[src/rtl/stream_rr_arbiter.sv]
// -----------------------------------------------------------------------------
// stream_rr_arbiter
//
// Round-robin arbiter that merges p_n valid/ready streams onto one downstream
// stream. A requester keeps its grant for up to p_burst transfers. The grant
// ends early if the requester drops valid. Exactly one IDLE cycle separates
// consecutive grants. Data, valid and ready are combinational pass-throughs
// of the granted requester. Only the grant bookkeeping is registered.
//
// Ports
//   i_clk    : clock; all logic is rising-edge
//   i_rst    : synchronous, active-high reset
//   i_valid  : [p_n]          per-requester valid
//   i_data   : [p_n*p_width]  requester k at bits [k*p_width +: p_width]
//   o_ready  : [p_n]          per-requester ready (only the granted bit can be 1)
//   o_valid  : downstream valid
//   o_data   : [p_width]      downstream data (don't-care when o_valid=0)
//   o_id     : [p_idw]        index of the granted requester
//   o_last   : final transfer of the current grant
//   i_ready  : downstream ready
// -----------------------------------------------------------------------------
module stream_rr_arbiter #(
   parameter int p_n     = 4,
   parameter int p_width = 16,
   parameter int p_burst = 8,
   localparam int p_idw  = (p_n > 1) ? $clog2(p_n) : 1
) (
   input  logic                     i_clk,
   input  logic                     i_rst,
   input  logic [p_n-1:0]           i_valid,
   input  logic [p_n*p_width-1:0]   i_data,
   output logic [p_n-1:0]           o_ready,
   output logic                     o_valid,
   output logic [p_width-1:0]       o_data,
   output logic [p_idw-1:0]         o_id,
   output logic                     o_last,
   input  logic                     i_ready
);

   localparam int p_cw = $clog2(p_burst + 1);

   typedef enum logic [0:0] {
      S_IDLE  = 1'b0,
      S_GRANT = 1'b1
   } state_t;

   state_t           r_state;
   state_t           w_state_nxt;
   logic [p_idw-1:0] r_grant;
   logic [p_idw-1:0] w_grant_nxt;
   logic [p_idw-1:0] r_ptr;
   logic [p_idw-1:0] w_ptr_nxt;
   logic [p_cw-1:0]  r_cnt;
   logic [p_cw-1:0]  w_cnt_nxt;

   logic [p_n-1:0]   w_rot;
   logic [p_idw-1:0] w_sel;
   logic             w_found;
   logic             w_gvalid;
   logic             w_xfer;
   logic             w_last;
   logic [p_idw-1:0] w_grant_inc;

   // Rotated request vector and first-set search starting at the rr pointer.
   // After rotation, bit i corresponds to requester (r_ptr + i) mod p_n.
   always_comb begin
      logic [p_idw:0] v_sum;
      w_found = 1'b0;
      w_sel   = '0;
      v_sum   = '0;
      w_rot   = p_n'({i_valid, i_valid} >> r_ptr);
      for (int i = 0; i < p_n; i++) begin
         if (!w_found && w_rot[i]) begin
            w_found = 1'b1;
            v_sum   = {1'b0, r_ptr} + (p_idw+1)'(i);
            if (v_sum >= (p_idw+1)'(p_n)) begin
               v_sum = v_sum - (p_idw+1)'(p_n);
            end else begin
               v_sum = v_sum;
            end
            w_sel = v_sum[p_idw-1:0];
         end else begin
            w_found = w_found;
         end
      end
   end

   // Pass-through of the granted requester and burst-end detection.
   always_comb begin
      w_gvalid    = i_valid[r_grant];
      o_data      = p_width'(i_data >> (int'(r_grant) * p_width));
      o_id        = r_grant;
      w_grant_inc = (r_grant == p_idw'(p_n - 1)) ? '0 : r_grant + p_idw'(1);
      if (r_state == S_GRANT) begin
         o_valid = w_gvalid;
         o_ready = {{(p_n-1){1'b0}}, i_ready} << r_grant;
      end else begin
         o_valid = 1'b0;
         o_ready = '0;
      end
      w_last = o_valid && (r_cnt == p_cw'(p_burst - 1));
      o_last = w_last;
      w_xfer = o_valid && i_ready;
   end

   // Next-state logic: pick a grant in IDLE, count transfers and release in GRANT.
   always_comb begin
      w_state_nxt = r_state;
      w_grant_nxt = r_grant;
      w_ptr_nxt   = r_ptr;
      w_cnt_nxt   = r_cnt;
      case (r_state)
         S_IDLE: begin
            if (w_found) begin
               w_state_nxt = S_GRANT;
               w_grant_nxt = w_sel;
               w_cnt_nxt   = '0;
            end else begin
               w_state_nxt = S_IDLE;
            end
         end
         S_GRANT: begin
            // A dropped valid releases the grant without a transfer; a
            // stalled-but-valid requester keeps it.
            if (!w_gvalid) begin
               w_state_nxt = S_IDLE;
               w_ptr_nxt   = w_grant_inc;
            end else if (w_xfer && w_last) begin
               w_state_nxt = S_IDLE;
               w_ptr_nxt   = w_grant_inc;
            end else if (w_xfer) begin
               w_cnt_nxt   = r_cnt + p_cw'(1);
            end else begin
               w_state_nxt = S_GRANT;
            end
         end
         default: begin
            w_state_nxt = S_IDLE;
         end
      endcase
   end

   // State, grant, pointer and burst-counter registers.
   always_ff @(posedge i_clk) begin
      if (i_rst) begin
         r_state <= S_IDLE;
         r_grant <= '0;
         r_ptr   <= '0;
         r_cnt   <= '0;
      end else begin
         r_state <= w_state_nxt;
         r_grant <= w_grant_nxt;
         r_ptr   <= w_ptr_nxt;
         r_cnt   <= w_cnt_nxt;
      end
   end

endmodule

[config.mk]
export PLATFORM = ihp-sg13g2
export DESIGN_NAME = stream_rr_arbiter
export DESIGN_NICKNAME = d
export VERILOG_FILES = /design/src/rtl/stream_rr_arbiter.sv
export SDC_FILE = /design/constraint.sdc
export NUM_CORES = 1
export LEC_CHECK = 0
export BUFFER_PORTS_ARGS = -buffer_cell sg13g2_buf_2
export CAP_MARGIN = 10
export CORE_MARGIN = 20
export CORE_UTILIZATION = 42
export CTS_CLUSTER_SIZE = 4
export DETAILED_ROUTE_END_ITERATION = 6
export PLACE_DENSITY = 0.82
export SYNTH_ARGS = -nofsm -noshare
export SYNTH_HDL_FRONTEND = slang
export SYNTH_SLANG_ARGS = --single-unit
[constraint.sdc]
create_clock -name i_clk -period 1.1 [get_ports i_clk]
set_input_delay 0.11 -clock i_clk [delete_from_list [all_inputs] [get_ports i_clk]]
set_output_delay 0.11 -clock i_clk [all_outputs]
set_load 0.1 [all_outputs]
# == Word level (Yosys, flattened, before mapping) ==
# Cells that the tools add are included.
# op_classes
add_sub_neg,9
n_lt_le_gt_ge,5
eq_ne,7
shifts,3
muxes,28
n_bitwise,1
reduce_logical,12
# ops
op,n
right shift 64 x 6 -> 16 bit,1
2-to-1 mux 2 bit,11
2-to-1 mux 4 bit,5
">= comparator 3 bit, second input constant",3
2-to-1 mux 1 bit,9
case mux 4 bit (2 select lines),1
right shift 8 x 2 -> 4 bit,1
"subtractor 2 x 1 -> 2 bit, second input constant",4
"adder 2 x 2 -> 3 bit, second input constant",2
logical AND 1 bit,6
"inequality test 2 x 1 -> 1 bit, second input constant",3
"adder 4 x 1 -> 4 bit, second input constant",1
"== test 4 x 3 -> 1 bit, second input constant",1
"inequality test 2 bit, second input constant",2
AND reduction 2 bit,2
AND reduction 4 bit,1
left shift 1 x 2 -> 4 bit,1
"adder 2 x 1 -> 3 bit, second input constant",1
">= comparator 2 x 3 -> 1 bit, second input constant",1
zero test 1 bit,3
"less-than comparator 2 x 3 -> 1 bit, second input constant",1
"adder 2 x 1 -> 2 bit, second input constant",1
binary-select mux 1 bit (select 2 bit),1
"== test 2 bit, second input constant",1
2 further kinds,2
# word_totals
ff_bits,9
input_bits,71
output_inout_bits,24

# == Depth between registers and ports, before layout ==
# Gate-level depths: netlist of the first run.
# depth
ltp_word,13
mapped_depth,5
ltp_nobuf,4

# == Least setup slack after synthesis of the first run ==
# OpenSTA, ideal clock, no wires.
# synth_timing
path_type,register -> output
start,"reg r_grant[0], in the netlist o_id[0]"
end,out o_ready[1]
arrival_time_ns,1.891
slack_ns,-0.901
path_stages_with_launch,5
n_path_buf,2
cell_sequence,dfrbpq_1 buf_8 buf_2 inv_1 nor3_1
# synth_between
elab_chain_cells,2
# synth_rtl
element,line_no,rtl
"start, declared",49,logic [p_idw-1:0] r_grant;
"start signal, assigned",152,r_grant <= w_grant_nxt;
left shift 1 x 2 -> 4 bit,96,"o_ready = {{(p_n-1){1'b0}}, i_ready} << r_grant;"
2-to-1 mux 4 bit,94,if (r_state == S_GRANT) begin
"end, declared",32,"output logic [p_n-1:0] o_ready,"
# No other way between the ends.

# == Final worst setup path of the first run ==
# layout_timing
start,"reg r_grant[0], in the netlist o_id[0]"
end,out o_last
# layout_between
elab_chain_cells,4
# layout_rtl
element,line_no,rtl
binary-select mux 1 bit (select 2 bit),90,w_gvalid = i_valid[r_grant];
2-to-1 mux 1 bit (implied by the code),90,
2-to-1 mux 1 bit,94,
logical AND 1 bit,101,w_last = o_valid && (r_cnt == p_cw'(p_burst - 1));
"end, declared",36,"output logic o_last,"
# No other way between the ends. The select of a mux whose other input is x is not followed.

==> results.py, run 1 <==
metrics = {
    "clock_network": {
        "clock_sink_count": 9,
        "cts_inserted_buffers": 3,
        "worst_skew_pair.late_latency_ps": 170,
        "cts_max_level": 1,
        "clockRootBuffer": "buf_2",
        "cts.reportedPaths.clkPinSlew_ps": 70,
        "clock_path_buffers": 2,
        "tritoncts": "built",
    },
    "setup_path": {
        "worst-endpoint-arrival_ps": 1020,
        "critical_path.startpoint_type": "register",
        "timing.setup.critical_path_class": "register to output pin",
        "reg2reg_slack_ps": 60,
        "setup_crit_end_kind": "output pin",
        "cp_max_fo": 2,
        "worst-endpoint-required_ps": 990,
    },
    "final_layout": {
        "final_core_util_pct": 88.3,
        "num-fill-cells": 108,
        "nNetsFinal": 291,
        "antenna-diode-count": 0,
        "layout-drive-gt1-share_pct": 52.1,
        "flow.area_growth_from_synthesis_pct": 91.9,
        "final_cell_area_um2": 3510,
    },
    "flow_run": {
        "timing.max_cap.violations": 0,
    },
    "floorplanning": {
        "std_cell_rows": 16,
        "tap_cells": 0,
        "pin_count": 95,
        "effective_utilization_at_floorplan_pct": 46.0,
        "fp.dieArea_um2": 11200,
        "die_y_um": 106,
        "core_um2": 3980,
        "die_width_um": 106,
    },
    "sta": {
        "timing.final.max_slew_violations": 0,
        "hold_viol_final": 0,
        "finalHoldWorstSlack_ps": 112,
        "finalClockSkew_ps": 11.3,
        "post-route-min-period_ps": 1130,
        "drv_fanout": 0,
        "max_slew_margin_pct": 89.2,
        "worst-slew-pin-transition_ps": 270,
        "postLayoutSetupSlackWorst_ps": -27.7,
        "final_critical_path_share_of_the_clock_period_pct": 103,
        "rsz0062_at_grt": "yes",
        "setup-violations-final": 3,
        "max_freq_ghz": 0.887,
    },
    "power_and_ir_drop": {
        "power.density_nw_per_um2": 462,
        "total_power_w": 0.00162,
        "static_leakage_nw": 77.8,
        "vdd_ir_drop_max_mv": 3.95,
    },
    "route": {
        "vias_per_cell": 6.71,
        "detailroute.via_count": 1469,
        "post-route-drc-count": 0,
        "ant_nets": 0,
        "wire_per_inst_um": 37.8,
        "totalWireLength_um": 8280,
        "drtIter0Drc": 211,
        "drt-pass1-iter-count": 4,
    },
    "placed_design": {
        "gp_congestion": 0.659,
        "io_buffer_count": 94,
        "placed_cell_area_um2": 3320,
        "place_worst_setup_slack_ps": 73.5,
        "post-dp-hpwl_um": 6480,
    },
    "global_routing": {
        "grt_overflow": 0,
        "first_global_vias": 1398,
        "globalRouteTotalUtil_pct": 9.85,
        "grt_start_max_net_pins": 9,
        "grt_first_pass_wirelength_um": 11300,
        "antenna_found_initial": 0,
    },
    "yosys": {
        "postSynthAreaPerCell_um2": 17.4,
        "synthesis.instances": 105,
        "synth.lib_cells_used.distinct": 29,
        "synth-seq-cells": 9,
        "post_synthesis_cell_area_um2": 1830,
        "seq_area_frac_synth_pct": 24.1,
        "synthesis_warning_total": 1,
    },
    "status": {
        "outcome": "finished with violations",
        "violations": "setup timing",
    },
    "worst_hold_path": {
        "hp-class": "input port to register",
    },
}
[cell type report]
class / count / area (um2) / share of cell area, %
multi-input combinational: 80 / 1290 / 36.7
clock inverter: 1 / 5.44 / 0.155
inverter: 7 / 38.1 / 1.08
tie: 9 / 65.3 / 1.86
sequential: 9 / 445 / 12.7
timing repair buffer: 110 / 1640 / 46.7
clock buffer: 3 / 27.2 / 0.775
[flip-flops by register name, indices dropped and copies added (netlist names)]
name and count:
r_ptr 2, r_state 1, r_cnt 4, o_id 2
[path summary, 6_finish.rpt]
path / startpoint / depth (start not counted) / end
worst max-delay path: o_id[0]$_SDFFE_PP0P_ / 4 / o_last
worst min-delay path: i_rst / 2 / r_state$_SDFF_PP0_
worst max register to register: o_id[0]$_SDFFE_PP0P_ / 5 / r_cnt[3]$_SDFFE_PP0P_
worst min register to register: r_cnt[3]$_SDFFE_PP0P_ / 2 / r_cnt[3]$_SDFFE_PP0P_
[placed cells by master (no fill, tap or decap), types with 2 or more instances in the layout]
| cell type | count |
|---|---|
| a221oi_1 | 2 |
| dfrbpq_1 | 7 |
| nor2_1 | 4 |
| mux4_1 | 17 |
| or2_1 | 3 |
| nand4_1 | 3 |
| o21ai_1 | 5 |
| a21o_1 | 2 |
| inv_1 | 8 |
| a21oi_1 | 8 |
| buf_8 | 4 |
| nand2b_1 | 4 |
| buf_4 | 4 |
| buf_2 | 80 |
| nor2_2 | 2 |
| tiehi | 9 |
| nor4_1 | 2 |
| nor3_2 | 2 |
| buf_1 | 9 |
| nand3_1 | 6 |
| nor2b_1 | 3 |
| dfrbpq_2 | 2 |
| buf_16 | 16 |
| nand2_1 | 7 |
[synthesized netlist by cell type, drive strengths merged]
master | count | area (um2)
and2 | 1 | 9.07
a21oi | 8 | 72.6
xnor2 | 1 | 14.5
mux2 | 1 | 18.1
nand2 | 7 | 50.8
buf | 8 | 79.8
nand3 | 6 | 54.4
o21ai | 5 | 45.4
dfrbpq | 9 | 441
nor2b | 4 | 39.9
nand2b | 5 | 50.8
or2 | 3 | 27.2
tiehi | 1 | 7.26
or3 | 1 | 12.7
nor4 | 2 | 21.8
nor3 | 3 | 27.2
a221oi | 2 | 29.0
nor2 | 6 | 43.5
mux4 | 17 | 648
inv | 7 | 38.1
nand4 | 3 | 32.7
and4 | 1 | 14.5
and3 | 1 | 12.7
or4 | 1 | 14.5
a21o | 2 | 25.4
[worst max-delay path: stages, from the launching register on]
cell      delay [ps]
dfrbpq_2         210
mux4_1           230
and2_2           120
and4_2           190
buf_16           100
[report_power, final]
| part | switching (W) | total [W] | internal (W) |
|---|---|---|---|
| clock network | 0.0000835 | 0.000141 | 0.0000573 |
| logic | 0.000518 | 0.00101 | 0.000489 |
| registers | 0.0000139 | 0.000474 | 0.000461 |
| total | 0.000616 | 0.00162 | 0.00101 |
[repair_timing]
action                                  in CTS  in global routing
pin swaps                                    0                  1
hold buffers                                 0                  0
resized for setup                           10                  3
setup buffers                                1                  4
endpoints found under the setup margin      18                 15
[routing by layer]
metal   GRT usage (%)  vias up  wire [um]
Metal5              0        -         20
Metal4          0.840        3        837
Metal3           12.9      120       3090
Metal2           27.8      702       4340
Metal1              -      644          -
[metrics by stage]
stage / std cells / TNS [ps]
finish: 219 / -42.7
global route: 219 / -302
CTS: 215 / -25.5
detailed placement: 210 / 0
global placement: 210 / 0
floorplan: 113 / -3880
[kinds of logic after synthesis]
family                 synth area share [%]
multiplexers                           36.4
AND/OR/NAND/NOR                        22.5
other                                 0.396
XOR/XNOR                              0.793
buffers and inverters                  6.44
AO/OA/AOI/OAI                          9.42
flip-flops                             24.1
No activity file was read; power rests on OpenSTA's default activity.
==> inputs of run 2 (changes only) <==
--- a/config.mk
+++ b/config.mk
@@ -5,10 +5,11 @@
 export SDC_FILE = /design/constraint.sdc
 export NUM_CORES = 1
 export LEC_CHECK = 0
+export ABC_AREA = 1
 export BUFFER_PORTS_ARGS = -buffer_cell sg13g2_buf_2
 export CAP_MARGIN = 10
 export CORE_MARGIN = 20
-export CORE_UTILIZATION = 42
+export CORE_UTILIZATION = 44
 export CTS_CLUSTER_SIZE = 4
 export DETAILED_ROUTE_END_ITERATION = 6
 export PLACE_DENSITY = 0.82
==> run 2 against run 1 <==
The run now fails in 5_1_grt; synthesized cell count rose by 92%; area after synthesis rose by 14%.
==> results.py, run 2 <==
metrics = {
    "status": {
        "outcome": "aborted with a tool error",
        "stop_stage": "5_1_grt",
        "run.stop_error": "[ERROR DPL-0038] Utilization greater than 100%, impossible to legalize",
    },
    "yosys": {
        "seq_area_frac_synth_pct": 21.1,
        "synthesis_warning_total": 1,
        "synthesis.instances": 202,
        "synthFlopType": "dfrbpq_1",
        "synth-seq-cells": 9,
        "synth_top_cell_area_share_pct": 21.1,
        "post_synthesis_cell_area_um2": 2090,
        "postSynthAreaPerCell_um2": 10.3,
        "netlist_top_cells_area": "dfrbpq_1 (21%), nand2_1 (20%), a21oi_1 (16%)",
        "synth.lib_cells_used.distinct": 25,
        "yosysMostFrequentCell": "nand2_1",
        "synth_top_cell_by_area": "dfrbpq_1",
        "netlist_top_cells_count": "nand2_1 (57), a21oi_1 (37), a22oi_1 (16), nor2_1 (16), inv_1 (12)",
    },
    "floorplanning": {
        "die_width_um": 109,
        "std_cell_rows": 17,
        "die_y_um": 109,
        "pin_count": 95,
        "effective_utilization_at_floorplan_pct": 47.4,
    },
    "global_routing": {
        "grt_start_max_net_pins": 9,
    },
    "placed_design": {
        "place_inst": 319,
        "placed_cell_area_um2": 3940,
        "place_worst_setup_slack_ps": -25.5,
        "io_buffer_count": 94,
        "gp_congestion": 0.618,
        "post-dp-hpwl_um": 7320,
    },
    "clock_network": {
        "clock_sink_count": 9,
        "clockRootBuffer": "buf_2",
        "clock_path_buffers": 2,
        "cts_hold_buffers": 0,
        "cts_inserted_buffers": 3,
        "cts_max_level": 1,
    },
    "sta": {
        "timing.worst_endpoint.kind": "register input",
        "grt_worst_setup_endpoint": "r_ptr[1]$_SDFFE_PP0P_/D",
    },
}
==> run 2: logic make-up after synthesis <==
kind of cell / Yosys count / share of synthesized area [%]
buffers and inverters: 27 / 9.29
AND/OR/NAND/NOR: 99 / 38.5
AO/OA/AOI/OAI: 64 / 29.4
other: 1 / 0.347
flip-flops: 9 / 21.1
XOR/XNOR: 2 / 1.39
==> run 2: through the flow <==
step	hold WS (ps)	setup TNS, ps
4_1_cts	81.0	-197
3_3_place_gp	250	0
3_5_place_dp	253	-54.2
2_1_floorplan	163	-5610
==> run 2: what timing repair did <==
action / CTS
pin swaps: 14
endpoints found under the hold margin: 0
setup buffers: 12
setup endpoints to repair: 28
resized for setup: 35
==> inputs of run 3 (changes only) <==
--- a/config.mk
+++ b/config.mk
@@ -8,11 +8,10 @@
 export ABC_AREA = 1
 export BUFFER_PORTS_ARGS = -buffer_cell sg13g2_buf_2
 export CAP_MARGIN = 10
-export CORE_MARGIN = 20
-export CORE_UTILIZATION = 44
-export CTS_CLUSTER_SIZE = 4
+export CORE_AREA = 20 20 111 114
 export DETAILED_ROUTE_END_ITERATION = 6
-export PLACE_DENSITY = 0.82
+export DIE_AREA = 0 0 131 134
+export PLACE_DENSITY_LB_ADDON = 0.15
 export SYNTH_ARGS = -nofsm -noshare
 export SYNTH_HDL_FRONTEND = slang
 export SYNTH_SLANG_ARGS = --single-unit
==> run 3 against run 2 <==
The flow now finishes, with violations (setup timing); synthesized cell count unchanged; area after synthesis unchanged.
==> results.py, run 3 <==
metrics = {
    "floorplanning": {
        "fp.dieArea_um2": 17600,
        "core_um2": 8230,
        "pin_count": 95,
        "tap_cells": 0,
        "die_y_um": 134,
        "effective_utilization_at_floorplan_pct": 25.4,
        "die_width_um": 131,
        "std_cell_rows": 24,
    },
    "power_and_ir_drop": {
        "internal-power_w": 0.00211,
        "seq_power_share_pct": 13.9,
        "static_leakage_nw": 281,
        "power.density_nw_per_um2": 869,
        "switching_share_of_power_pct": 46.3,
        "total_power_w": 0.00393,
        "power.share.clock_pct": 4.7,
        "vdd_ir_drop_max_mv": 11.5,
        "switching_power_of_the_nets_w": 0.00182,
        "power_frac_comb_pct": 81.4,
    },
    "global_routing": {
        "first_global_vias": 1681,
        "grt_overflow": 0,
        "grt_first_pass_wirelength_um": 11200,
        "globalRouteTotalUtil_pct": 5.66,
        "antenna_found_initial": 0,
        "grt_start_max_net_pins": 9,
    },
    "yosys": {
        "synth_top_cell_area_share_pct": 21.1,
        "netlist_top_cells_count": "nand2_1 (57), a21oi_1 (37), a22oi_1 (16), nor2_1 (16), inv_1 (12)",
        "synth_top_cell_by_area": "dfrbpq_1",
        "synth-seq-cells": 9,
        "seq_area_frac_synth_pct": 21.1,
        "synth.lib_cells_used.distinct": 25,
        "synthesis.instances": 202,
        "netlist_top_cells_area": "dfrbpq_1 (21%), nand2_1 (20%), a21oi_1 (16%)",
        "post_synthesis_cell_area_um2": 2090,
        "yosysMostFrequentCell": "nand2_1",
        "postSynthAreaPerCell_um2": 10.3,
        "synthFlopType": "dfrbpq_1",
        "synthesis_warning_total": 1,
    },
    "setup_path": {
        "worst-endpoint-arrival_ps": 1030,
        "cp_max_fo": 8,
        "critical_path_cell_sequence": "buf_8, buf_8, buf_16, a21oi_2, a22oi_1, buf_16",
        "cp_slowest_stage_delay_ps": 230,
        "setup_crit_end_kind": "output pin",
        "timing.setup.critical_path_class": "register to output pin",
        "worst-endpoint-required_ps": 990,
        "critical_path.startpoint_type": "register",
        "slowest_stage": "dfrbpq_2",
    },
    "route": {
        "wl_metal4_um": 96,
        "routed-wl-metal3_um": 3110,
        "drt-pass1-iter-count": 4,
        "ant_nets": 0,
        "wire_per_inst_um": 23.1,
        "post-route-drc-count": 0,
        "vias_per_cell": 5.26,
        "drtIter0Drc": 124,
        "metal2Wirelength_um": 4630,
        "detailroute.via_count": 1782,
        "totalWireLength_um": 7840,
    },
    "final_layout": {
        "largest_reg_flops": 4,
        "antenna-diode-count": 0,
        "nNetsFinal": 411,
        "layout-drive-gt1-share_pct": 49.3,
        "flow.area_growth_from_synthesis_pct": 116,
        "layout.cells.most_common": "buf_2",
        "final_cells": 339,
        "regMostFlops": "r_cnt",
        "layout.cells.most_common_list": "buf_2 (80), nand2_1 (51), buf_16 (24)",
    },
    "worst_hold_path": {
        "hp-class": "input port to register",
    },
    "status": {
        "violations": "setup timing",
        "outcome": "finished with violations",
    },
    "clock_network": {
        "worst_skew_pair.late_latency_ps": 170,
        "tritoncts": "built",
        "clockRootBuffer": "buf_4",
        "cts.reportedPaths.clkPinSlew_ps": 40,
        "clock_path_buffers": 2,
        "clock_sink_count": 9,
        "cts_hold_buffers": 0,
        "cts_inserted_buffers": 3,
        "cts_max_level": 1,
    },
    "sta": {
        "timing.final.max_slew_violations": 0,
        "postLayoutSetupSlackWorst_ps": -35.3,
        "hold_viol_final": 0,
        "rsz0062_at_grt": "yes",
        "max_slew_margin_pct": 91.4,
        "finalClockSkew_ps": 0.708,
        "setup-violations-final": 17,
        "worst-slew-pin-transition_ps": 215,
        "max_freq_ghz": 0.881,
        "post-route-min-period_ps": 1140,
        "final_critical_path_share_of_the_clock_period_pct": 103,
        "drv_fanout": 0,
    },
    "placed_design": {
        "io_buffer_count": 94,
        "place_inst": 321,
        "post-dp-hpwl_um": 6450,
        "gp_congestion": 0.533,
    },
    "flow_run": {
        "timing.max_cap.violations": 0,
    },
}
[run 3: area by class of cell]
type	count	area (um2)
clock buffers	3	43.5
multi-input cells	165	1640
flip-flops and latches	9	445
clock inverters	1	5.44
inverters	15	103
fillers	487	3710
tie cells	9	65.3
repair buffers	137	2220
[run 3: final timing paths]
kind | start | to | slack, ps | cells after the start
worst max-delay path | o_id[0]$_SDFFE_PP0P_ | o_data[13] | -40 | 6
worst min-delay path | i_rst | r_state$_SDFF_PP0_ | 80 | 2
worst max register to register | o_id[0]$_SDFFE_PP0P_ | r_cnt[2]$_SDFFE_PP0P_ | -30 | 10
worst min register to register | r_cnt[1]$_SDFFE_PP0P_ | r_cnt[1]$_SDFFE_PP0P_ | 310 | 2
[run 3: cell families (layout without fill, tap and decap cells)]
kind of cell           count (synthesis)  after routing  share of synthesized area (%)
AND/OR/NAND/NOR                       99             99                           38.5
XOR/XNOR                               2              2                           1.39
flip-flops                             9              9                           21.1
AO/OA/AOI/OAI                         64             64                           29.4
other                                  1              9                          0.347
buffers and inverters                 27            156                           9.29
[run 3: power groups by stage]
stage          registers (W)  logic [W]  clock network (W)
3_3_place_gp        0.000546    0.00284                  0
3_5_place_dp        0.000546    0.00284                  0
5_1_grt             0.000551    0.00333           0.000207
2_1_floorplan       0.000601    0.00156                  0
6_report            0.000545    0.00320           0.000185
4_1_cts             0.000543    0.00297           0.000190
[run 3: through the flow]
| stage | worst slack (ps) | setup TNS (ps) | instance area [um2] | hold WS, ps | utilization, % |
|---|---|---|---|---|---|
| CTS | -47.2 | -400 | 4200 | 80.2 | 51.1 |
| finish | -35.3 | -369 | 4520 | 82.8 | 54.9 |
| global placement | 67.1 | 0 | 3980 | 262 | 48.3 |
| floorplan | -288 | -5610 | 2360 | 163 | - |
| detailed placement | 36.3 | 0 | 3980 | 264 | 48.3 |
| global route | -115 | -2090 | 4520 | 81.2 | 54.9 |
[run 3: critical path, delay by kind of cell, from the launching register on]
kind,cells,cell delay [ps]
DFF,1,230
buffers and inverters,4,400
AOI/OAI and AO/OA,2,230
[run 3: layer usage]
layer / vias to the layer above / global-route usage (%) / share of wire, %
Metal1: 965 / - / -
Metal2: 789 / 15.2 / 59
Metal3: 28 / 8.39 / 40
Metal4: 0 / 0 / 1.2
Metal5: - / 0 / 0
[run 3: repair_timing]
action / 4_1_cts / 5_1_grt
setup buffers: 5 / 10
hold endpoints to repair: 0 / 0
endpoints found under the setup margin: 19 / 31
pin swaps: 16 / 23
gates resized for setup: 22 / 40
==> inputs of run 4 (changes only) <==
==> constraint.sdc (replaced) <==
create_clock -name i_clk -period 1.4 [get_ports i_clk]
set_input_delay 0.14 -clock i_clk [delete_from_list [all_inputs] [get_ports i_clk]]
set_output_delay 0.14 -clock i_clk [all_outputs]
set_load 0.1 [all_outputs]
==> run 4 against run 3 <==
The run now ends clean; sequential share of layout area increased by 1.5 points; hold slack improved by 27 ps; clock-buffer cell count unchanged; via count decreased by 7.7%; combinational power decreased by 33%; clock skew increased by 3.9 ps; utilization decreased by 7.4 points; die area unchanged; critical path type unchanged; critical endpoint is now o_data[8]; largest cell class unchanged; highest routed layer unchanged.
==> results.py, run 4 (synthesis results as in run 3) <==
metrics = {
    "sta": {
        "max_freq_ghz": 0.780,
        "final_critical_path_share_of_the_clock_period_pct": 91.6,
        "max_slew_margin_pct": 90.8,
        "finalClockSkew_ps": 4.58,
        "timing.final.max_slew_violations": 0,
        "worst-slew-pin-transition_ps": 230,
        "rsz0062_at_grt": "no",
        "drv_fanout": 0,
        "post-route-min-period_ps": 1280,
        "postLayoutSetupSlackWorst_ps": 117,
        "setup-violations-final": 0,
        "hold_viol_final": 0,
    },
    "route": {
        "ant_nets": 0,
        "drt-pass1-iter-count": 4,
        "wire_per_inst_um": 22.7,
        "vias_per_cell": 5.22,
        "post-route-drc-count": 0,
        "drtIter0Drc": 93,
        "totalWireLength_um": 7140,
        "detailroute.via_count": 1644,
    },
    "global_routing": {
        "antenna_found_initial": 0,
        "first_global_vias": 1609,
        "grt_overflow": 0,
        "grt_first_pass_wirelength_um": 10600,
        "grt_start_max_net_pins": 9,
        "globalRouteTotalUtil_pct": 5.37,
    },
    "setup_path": {
        "crit_buf_inv": 4,
        "setup_crit_end_kind": "output pin",
        "cpLargestDelayFamily": "buffers and inverters",
        "timing.setup.critical_path_class": "register to output pin",
        "critical_path.startpoint_type": "register",
        "worst-endpoint-required_ps": 1260,
        "cp_slowest_stage_delay_ps": 220,
        "cp_max_fo": 8,
        "critical_path_cell_sequence": "buf_2, buf_1, buf_2, a21oi_1, a22oi_1, buf_16",
        "slowest_stage": "dfrbpq_2",
        "crit_top_cell": "buf_2",
        "worst-endpoint-arrival_ps": 1140,
    },
    "final_layout": {
        "layout-drive-gt1-share_pct": 37.8,
        "nNetsFinal": 387,
        "flow.area_growth_from_synthesis_pct": 87.1,
        "layout.cells.most_common_list": "buf_2 (77), nand2_1 (57), a21oi_1 (37)",
        "regMostFlops": "r_cnt",
        "largest_reg_flops": 4,
        "antenna-diode-count": 0,
        "final_cells": 315,
        "final_core_util_pct": 47.5,
        "layout.cells.most_common": "buf_2",
        "num-fill-cells": 522,
    },
    "power_and_ir_drop": {
        "vdd_ir_drop_max_mv": 8.77,
        "static_leakage_nw": 305,
        "power.density_nw_per_um2": 698,
    },
    "floorplanning": {
        "effective_utilization_at_floorplan_pct": 25.4,
        "core_um2": 8230,
        "die_y_um": 134,
        "die_width_um": 131,
        "pin_count": 95,
        "fp.dieArea_um2": 17600,
        "std_cell_rows": 24,
        "tap_cells": 0,
    },
    "placed_design": {
        "place_worst_setup_slack_ps": 194,
        "place_inst": 311,
        "post-dp-hpwl_um": 6400,
        "io_buffer_count": 94,
        "gp_congestion": 0.525,
    },
    "flow_run": {
        "timing.max_cap.violations": 0,
    },
    "clock_network": {
        "clock_sink_count": 9,
        "clockRootBuffer": "buf_4",
        "cts_max_level": 1,
        "clock_path_buffers": 2,
        "cts_inserted_buffers": 3,
        "worst_skew_pair.late_latency_ps": 170,
        "cts_hold_buffers": 0,
        "tritoncts": "built",
        "cts.reportedPaths.clkPinSlew_ps": 40,
    },
    "worst_hold_path": {
        "hp-class": "input port to register",
    },
    "status": {
        "outcome": "completed",
    },
}
## run 4: changes by cell type in the layout (fill, tap and decap cells not counted), moves of 2 or more
cell	change
nor2_2	-4
inv_1	+2
buf_2	-3
a21oi_1	+17
a21oi_2	-17
buf_16	-3
nand2_2	-6
nor2b_1	+2
nor2_1	+4
buf_1	-8
nor2b_2	-2
nand2_1	+6
buf_8	-10
## run 4: path summary, 6_finish.rpt
path,start,end,slack [ps],depth (start not counted)
min reg2reg,r_cnt[1]$_SDFFE_PP0P_,r_cnt[1]$_SDFFE_PP0P_,310,2
max,o_id[0]$_SDFFE_PP0P_,o_data[8],120,6
min,i_rst,r_cnt[2]$_SDFFE_PP0P_,110,2
max reg2reg,r_ptr[0]$_SDFFE_PP0P_,r_cnt[2]$_SDFFE_PP0P_,220,7
## run 4: metal layers
metal,GRT usage (%),up-vias,wire length (um)
Metal5,0,-,0
Metal4,0,0,100
Metal3,8.01,19,2790
Metal2,14.4,716,4250
Metal1,-,909,-
## run 4: worst register-to-register path: cells and delay by family (launching register included)
kind | cells | stage delay [ps]
AOI/OAI and AO/OA | 3 | 330
buffers and inverters | 1 | 150
DFF | 1 | 250
and+or+nand+nor | 3 | 330
## run 4: cell type report
class | instances | area [um2] | share of cell area [%]
sequential | 9 | 445 | 11.4
clock inverter | 1 | 5.44 | 0.139
multi-input combinational | 165 | 1500 | 38.2
inverter | 15 | 96.2 | 2.46
clock buffer | 3 | 43.5 | 1.11
timing repair buffer | 113 | 1760 | 45.0
tie | 9 | 65.3 | 1.67
## run 4: where the power goes
part	internal, W	total [W]	switching [W]
Sequential	0.000397	0.000435	0.0000386
Clock	0.0000807	0.000141	0.0000600
Combinational	0.000934	0.00215	0.00122
## run 4: stage by stage
| stage | hold WS, ps | TNS [ps] | instance area (um2) | total power (W) |
|---|---|---|---|---|
| 2_1_floorplan | 193 | -661 | 2280 | 0.00164 |
| 3_3_place_gp | 289 | 0 | 3850 | 0.00260 |
| 3_5_place_dp | 290 | 0 | 3850 | 0.00260 |
| 4_1_cts | 108 | 0 | 3900 | 0.00274 |
| 5_1_grt | 108 | 0 | 3910 | 0.00286 |
| 6_report | 110 | 0 | 3910 | 0.00273 |
## run 4: what timing repair did
action	CTS	global route
setup endpoints to repair	0	6
gates resized for setup	0	4
setup buffers	0	0
